`src/rtl/mem_responder.sv`:
```
// Purpose : single-port word memory that answers load/store requests after a
//           fixed number of wait states and optionally judges a pass/fail test.
// Latency : MemReady is seen WAIT_CYCLES+1 cycles after the request is sampled;
//           a held MemReq restarts every WAIT_CYCLES+2 cycles.
// Backpressure: none to the initiator; it holds MemReq and the request fields
//           until MemReady. Fields are captured, so later changes are ignored.
//
// Ports
//   CLK        rising-edge clock
//   Reset      asynchronous, active-high reset (storage is not cleared)
//   MemReq     request valid
//   MemWrite   1 = store, 0 = load
//   DataAdr    byte address; bits [1:0] ignored, wraps at DEPTH_WORDS*4
//   WriteData  store data
//   ByteEn     per-byte store enables
//   ReadData   load data during the response cycle, 0 otherwise
//   MemReady   one-cycle response strobe
//   Done/Pass  sticky test verdict
//
// Build option: define MEM_RESP_MONITOR_EN to include the pass/fail monitor.
// Without it Done and Pass are tied to 0.

module mem_responder #(
   parameter int          DEPTH_WORDS = 64,
   parameter int          WAIT_CYCLES = 2,
   parameter logic [31:0] PASS_ADR    = 32'd84,
   parameter logic [31:0] PASS_DATA   = 32'd71,
   parameter logic [31:0] ALLOW_ADR   = 32'd80
) (
   input  logic        CLK,
   input  logic        Reset,
   input  logic        MemReq,
   input  logic        MemWrite,
   input  logic [31:0] DataAdr,
   input  logic [31:0] WriteData,
   input  logic [3:0]  ByteEn,
   output logic [31:0] ReadData,
   output logic        MemReady,
   output logic        Done,
   output logic        Pass
);

   localparam int         AW      = $clog2(DEPTH_WORDS);
   localparam logic [3:0] WAIT_LD = 4'(WAIT_CYCLES);

   typedef enum logic [1:0] {
      IDLE = 2'd0,
      WAIT = 2'd1,
      RESP = 2'd2
   } state_t;

   state_t      state;
   state_t      state_nxt;
   logic [3:0]  cnt;
   logic [3:0]  cnt_nxt;
   logic        capture;
   logic        resp;

   // Captured request; the low two address bits never matter, so they are
   // not stored.
   logic [31:2] cap_adr;
   logic [31:0] cap_dat;
   logic [3:0]  cap_be;
   logic        cap_wr;

   logic [31:0] mem [DEPTH_WORDS];
   logic [AW-1:0] word_idx;
   logic        commit;

   logic        unused_adr_lsb;
   assign unused_adr_lsb = ^DataAdr[1:0];

   // ------------------------------------------------------------------
   // State register and request capture
   // ------------------------------------------------------------------
   always_ff @(posedge CLK or posedge Reset) begin
      if (Reset) begin
         state   <= IDLE;
         cnt     <= 4'd0;
         cap_adr <= '0;
         cap_dat <= '0;
         cap_be  <= '0;
         cap_wr  <= 1'b0;
      end else begin
         state <= state_nxt;
         cnt   <= cnt_nxt;
         if (capture) begin
            cap_adr <= DataAdr[31:2];
            cap_dat <= WriteData;
            cap_be  <= ByteEn;
            cap_wr  <= MemWrite;
         end
      end
   end

   // ------------------------------------------------------------------
   // Next state and response strobe
   // ------------------------------------------------------------------
   always_comb begin
      state_nxt = state;
      cnt_nxt   = cnt;
      capture   = 1'b0;
      resp      = 1'b0;
      case (state)
         IDLE: begin
            if (MemReq) begin
               capture = 1'b1;
               cnt_nxt = WAIT_LD;
               state_nxt = (WAIT_CYCLES == 0) ? RESP : WAIT;
            end
         end
         WAIT: begin
            // Leave on the edge where the counter goes 1 -> 0. A zero
            // count here cannot occur normally; exit rather than wrap.
            if (cnt <= 4'd1) begin
               cnt_nxt   = 4'd0;
               state_nxt = RESP;
            end else begin
               cnt_nxt = cnt - 4'd1;
            end
         end
         RESP: begin
            resp      = 1'b1;
            state_nxt = IDLE;
         end
         default: begin
            state_nxt = IDLE;
            cnt_nxt   = 4'd0;
         end
      endcase
   end

   assign MemReady = resp;
   assign word_idx = cap_adr[AW+1:2];

   // A store lands on the edge that ends RESP. An asserted Reset has already
   // forced the state to IDLE, so an aborted request never writes.
   assign commit = resp && cap_wr;

   // ------------------------------------------------------------------
   // Storage: byte-lane writes, no reset
   // ------------------------------------------------------------------
   always_ff @(posedge CLK) begin
      if (commit) begin
         for (int i = 0; i < 4; i++) begin
            if (cap_be[i]) begin
               mem[word_idx][8*i +: 8] <= cap_dat[8*i +: 8];
            end
         end
      end
   end

   assign ReadData = (resp && !cap_wr) ? mem[word_idx] : 32'd0;

   // ------------------------------------------------------------------
   // Pass/fail monitor
   // ------------------------------------------------------------------
`ifdef MEM_RESP_MONITOR_EN
   logic done_q;
   logic pass_q;
   logic hit_pass;
   logic hit_allow;

   assign hit_pass  = (cap_adr == PASS_ADR[31:2]) && (cap_dat == PASS_DATA);
   assign hit_allow = (cap_adr == ALLOW_ADR[31:2]);

   always_ff @(posedge CLK or posedge Reset) begin
      if (Reset) begin
         done_q <= 1'b0;
         pass_q <= 1'b0;
      end else if (commit && !done_q) begin
         // Verdict is frozen once reached; later stores only hit memory.
         if (hit_pass) begin
            done_q <= 1'b1;
            pass_q <= 1'b1;
         end else if (!hit_allow) begin
            done_q <= 1'b1;
            pass_q <= 1'b0;
         end
      end
   end

   assign Done = done_q;
   assign Pass = pass_q;
`else
   logic unused_mon;
   assign unused_mon = ^{cap_adr[31:AW+2]};
   assign Done = 1'b0;
   assign Pass = 1'b0;
`endif

endmodule

```
`config.mk`:
```
export PLATFORM = ihp-sg13g2
export DESIGN_NAME = mem_responder
export DESIGN_NICKNAME = d
export VERILOG_FILES = /design/src/rtl/mem_responder.sv
export SDC_FILE = /design/constraint.sdc
export NUM_CORES = 2
export LEC_CHECK = 0
export BUFFER_PORTS_ARGS = -buffer_cell sg13g2_buf_2
export CAP_MARGIN = 0
export CORE_ASPECT_RATIO = 0.5
export CORE_UTILIZATION = 35
export CTS_BUF_LIST = sg13g2_buf_8
export DETAILED_ROUTE_END_ITERATION = 8
export GPL_TIMING_DRIVEN = 0
export SLEW_MARGIN = 10
export SYNTH_ARGS = -nofsm -noshare
export SYNTH_HDL_FRONTEND = slang
export SYNTH_SLANG_ARGS = --single-unit
```
`constraint.sdc`:
```
create_clock -name CLK -period 2.1 [get_ports CLK]
set_input_delay 0 -clock CLK [delete_from_list [all_inputs] [get_ports CLK]]
set_output_delay 0 -clock CLK [all_outputs]
set_load 0.05 [all_outputs]
```
==> summary.md <==
| Metric | Value |
|---|---|
| Die span in y | 550.0 um |
| R2r setup slk | -0.14 ns |
| Total cell area at the placement stage | 205400 um^2 |
| R2r startpoint | cap_adr[7]$_DFFE_PP0P_ |
| Count of synthesis-stage warnings from yosys | 1 |
| Total power | 153.7 mW |
| Vias post-DR | 83310 |
| Maximum VDD drop | 19040 uV |
| Root buffer cell | buf_8 |
| Initial antenna violation count | 44 |
| Half-perimeter wire length of the detailed placement result | 638100 um |
| Starting utilization of the core area | 0.3533 |
| Data required time of the critical path | 2.10 ns |
| Period Utilization, post-route | 1.500 |
| TAP cells | 0 |
| Crit-path cells | buf_16 -> buf_16 -> buf_16 -> buf_4 -> buf_16 -> buf_16 -> buf_16 -> buf_16 -> buf_16 -> buf_16 -> mux4_1 -> a22oi_1 -> nand4_1 -> a221oi_1 -> a21oi_2 -> buf_8 |
| Arrival time worst endpoint | 3.15 ns |
| TritonCTS buffer count | 344 |
| Outcome | finished, violations left |
| Wire length of the first global-routing pass | 1026000 um |
| # H-tree levels | 6 |
| Worst Skew | 0.02852 ns |
| Final hold violations | 0 |
| Prevailing post-synth register cell | dfrbpq_1 |
| DR pass1 iterations | 5 |
| Share of post-route cells with drive strength above 1 | 0.1694 |
| PwrDens | 670.4 nW/um^2 |
| Die X-Extent | 1065 um |
| Number of distinct library cells after synthesis | 39 |
| Post-synthesis sequential element count | 2097 |
| Nature of the critical path startpoint | register |
| DRC violation count after routing | 0 |
| Routability cong. | 0.5919 |
| Rel. slew slack | 0.6985 |
| Setup repair after global routing missed its margin | yes |
| Top post-synthesis cells by count | 2487 x mux2_1, 2097 x dfrbpq_1, 363 x a22oi_1, 324 x buf_4, 272 x buf_1 |
| Area growth, synth to finish | 23.54% |
| Number of placement rows | 135 |
| Count of pins on the block boundary | 107 |
| Most area-hungry cell type in the Yosys netlist | dfrbpq_1 |
| Portion of the post-synthesis area used by sequential elements | 0.5534 |
| Clock transition at the registers of the reported paths | 0.04 ns |
| Setup crit end kind | output pin |
| Pins over their fanout limit | 8 |
| Final standard cell area without fillers | 229300 um^2 |
| Critical path's slowest cell | a221oi_1 |
| Largest net degree at the start of global routing | 17 |
| Most used cell, CP | buf_16 |
| Clock sink count | 2097 |
| Static power due to leakage | 20350 nW |
| Count of endpoints failing setup in the final report | 183 |
| Pins over their slew limit | 0 |
| Routed wire length on Metal4 | 118000 um |
| Worst path max stage delay | 0.35 ns |
| Number of global-route vias before repair | 76070 |
| Top fanout value on the critical path | 6 |
| Number of filler cells placed in the layout | 29460 |
| Worst Setup Path Type | reg2out |
| Net count reported at finish | 10880 |
| Avg Vias per Cell | 7.664 |
| GRT Util Overall | 0.1776 |
| Worst path setup slack after routing | -1.050 ns |
| Violated checks | max-fanout violations, negative setup slack |
| Startpoint of the worst setup timing path | cap_adr[4]$_DFFE_PP0P_ |
| Count of buffers inserted at the top-level ports | 78 |
| Type of the most critical hold path | in2async |
| Mean post-synth cell area | 25.12 um^2 |
| Post-synth design cell area | 185600 um^2 |
| Max Buffers Root-to-Sink | 4 |
| Initial drt markers | 12030 |
| Full die area | 585700 um^2 |
| Metal3 layer wire length in the routed design | 377500 um |
| Library cell with the highest instance count after synthesis | mux2_1 |
| CTS tree | built |
| Metal2 Wirelength | 288800 um |
| GRT Residual Overflow | 0 |
| Biggest area contributors in the synthesized netlist | dfrbpq_1 55%, mux2_1 24%, buf_8 2.9%, mux4_1 2.8%, buf_4 2.5% |
| Family with the most delay on the worst path | buffers and inverters |
| Latest clock arrival within the worst-skew pair | 0.55 ns |
| Buffer and inverter count on the worst path | 11 |
| Number of nets with antenna violations after routing | 0 |
| Upper clock frequency limit | 0.3174 GHz |
| Tightest Pin Transition | 0.7561 ns |
| Final Critical Period | 3.150 ns |
| Yosys top cell area share | 0.5534 |
| Final WL | 844100 um |
| Routed WL per cell | 77.65 um |
| Area of the core | 525400 um^2 |
| Total of max-cap violations | 0 |
| Cell count after synthesis | 7389 |
[placed cells by master (no fill, tap or decap), drive strengths merged, types with 21 or more instances in the layout]
master,netlist,final
nor2,224,224
mux4,134,134
nand3,132,132
a21oi,185,185
a221oi,200,200
a22oi,363,363
mux2,2487,2487
buf,920,2228
tiehi,1,2048
a21o,59,59
nor3,49,49
antennanp,0,40
inv,19,21
and3,23,23
and2,43,43
nor2b,26,26
nand2,134,134
and4,30,30
dlygate4sd3,0,83
dfrbpq,2097,2097
o21ai,179,179
nand2b,51,51
[report_power, final]
part,total [mW],switching [mW],internal (mW)
sequential,60.8,1.39,59.4
clock,24.3,11.4,12.8
combinational,68.7,44.8,23.9
[state kept, by name, summed over array words and instances (netlist names)]
| name | flops |
|---|---|
| cap_be | 4 |
| mem | 2048 |
| cap_wr | 1 |
| state | 2 |
| cnt | 4 |
| cap_dat | 32 |
| cap_adr | 6 |
[worst paths after layout]
| kind | end | cells past startpoint |
|---|---|---|
| min in group CLK | cap_adr[3]$_DFFE_PP0P_ | 4 |
| setup / recovery | ReadData[25] | 16 |
| max in group asynchronous | cap_dat[25]$_DFFE_PP0P_ | 4 |
| setup reg to reg | mem[2][30]$_DFFE_PP_ | 11 |
| hold reg to reg | state[1]$_DFFE_PP0P_ | 1 |
| hold / removal | state[0]$_DFFE_PP0P_ | 3 |
[layout make-up]
cell class | count | area [um^2] | area share
repair buffers | 1030 | 17650 | 0.07697
diodes | 40 | 217.7 | 0.0009494
flip-flops and latches | 2097 | 102700 | 0.4480
inverters | 19 | 114.3 | 0.0004984
tie cells | 2050 | 14880 | 0.06488
plain buffers | 916 | 16480 | 0.07186
clock buffers | 365 | 8609 | 0.03754
clock inverters | 2 | 23.59 | 0.0001029
multi-input cells | 4351 | 68620 | 0.2992
[metal layers]
metal,global-route usage,share of wire,up-vias
Metal2,0.3175,0.34,39970
Metal4,0.05605,0.14,1887
Metal5,0.03727,0.071,-
Metal3,0.3006,0.45,7783
Metal1,-,-,33670
[worst register-to-register path, delay by kind of cell (launching register included)]
kind / cells / stage delay (ns)
buffers and inverters: 6 / 0.77
DFF: 1 / 0.19
muxes: 1 / 0.17
and+or+nand+nor: 4 / 0.99
[cell families after synthesis]
kind of cell           Yosys count  synth area share
multiplexers                  2621            0.2706
flip-flops                    2097            0.5534
AO/OA/AOI/OAI                  986           0.05868
buffers and inverters          939           0.07929
AND/OR/NAND/NOR                743           0.03783
other                            2        0.00007820
XOR/XNOR                         1        0.00007820
[what timing repair did]
action                                  4_1_cts  5_1_grt
hold endpoints to repair                     47        1
hold buffers                                 82        1
cloned                                        0        0
gates resized for setup                    1190      164
endpoints found under the setup margin     1768      446
pin swaps                                   155      113
setup buffers                               227       72
[metrics by stage]
stage / cells / hold slack, ns / worst slack [ns] / TNS (ns) / utilization
after floorplan: 9437 / 0.09557 / 0.6961 / 0 / -
after global placement: 9515 / 0.1891 / -0.5130 / -20.06 / 0.3830
after detailed placement: 10090 / 0.1895 / -3.535 / -981.30 / 0.3910
after CTS: 10770 / 0.02392 / -0.9860 / -26.00 / 0.4321
after global routing: 10850 / 0.02146 / -1.131 / -31.05 / 0.4363
final: 10870 / 0.1053 / -1.050 / -31.87 / 0.4365
No activity file was read; power rests on OpenSTA's default activity.
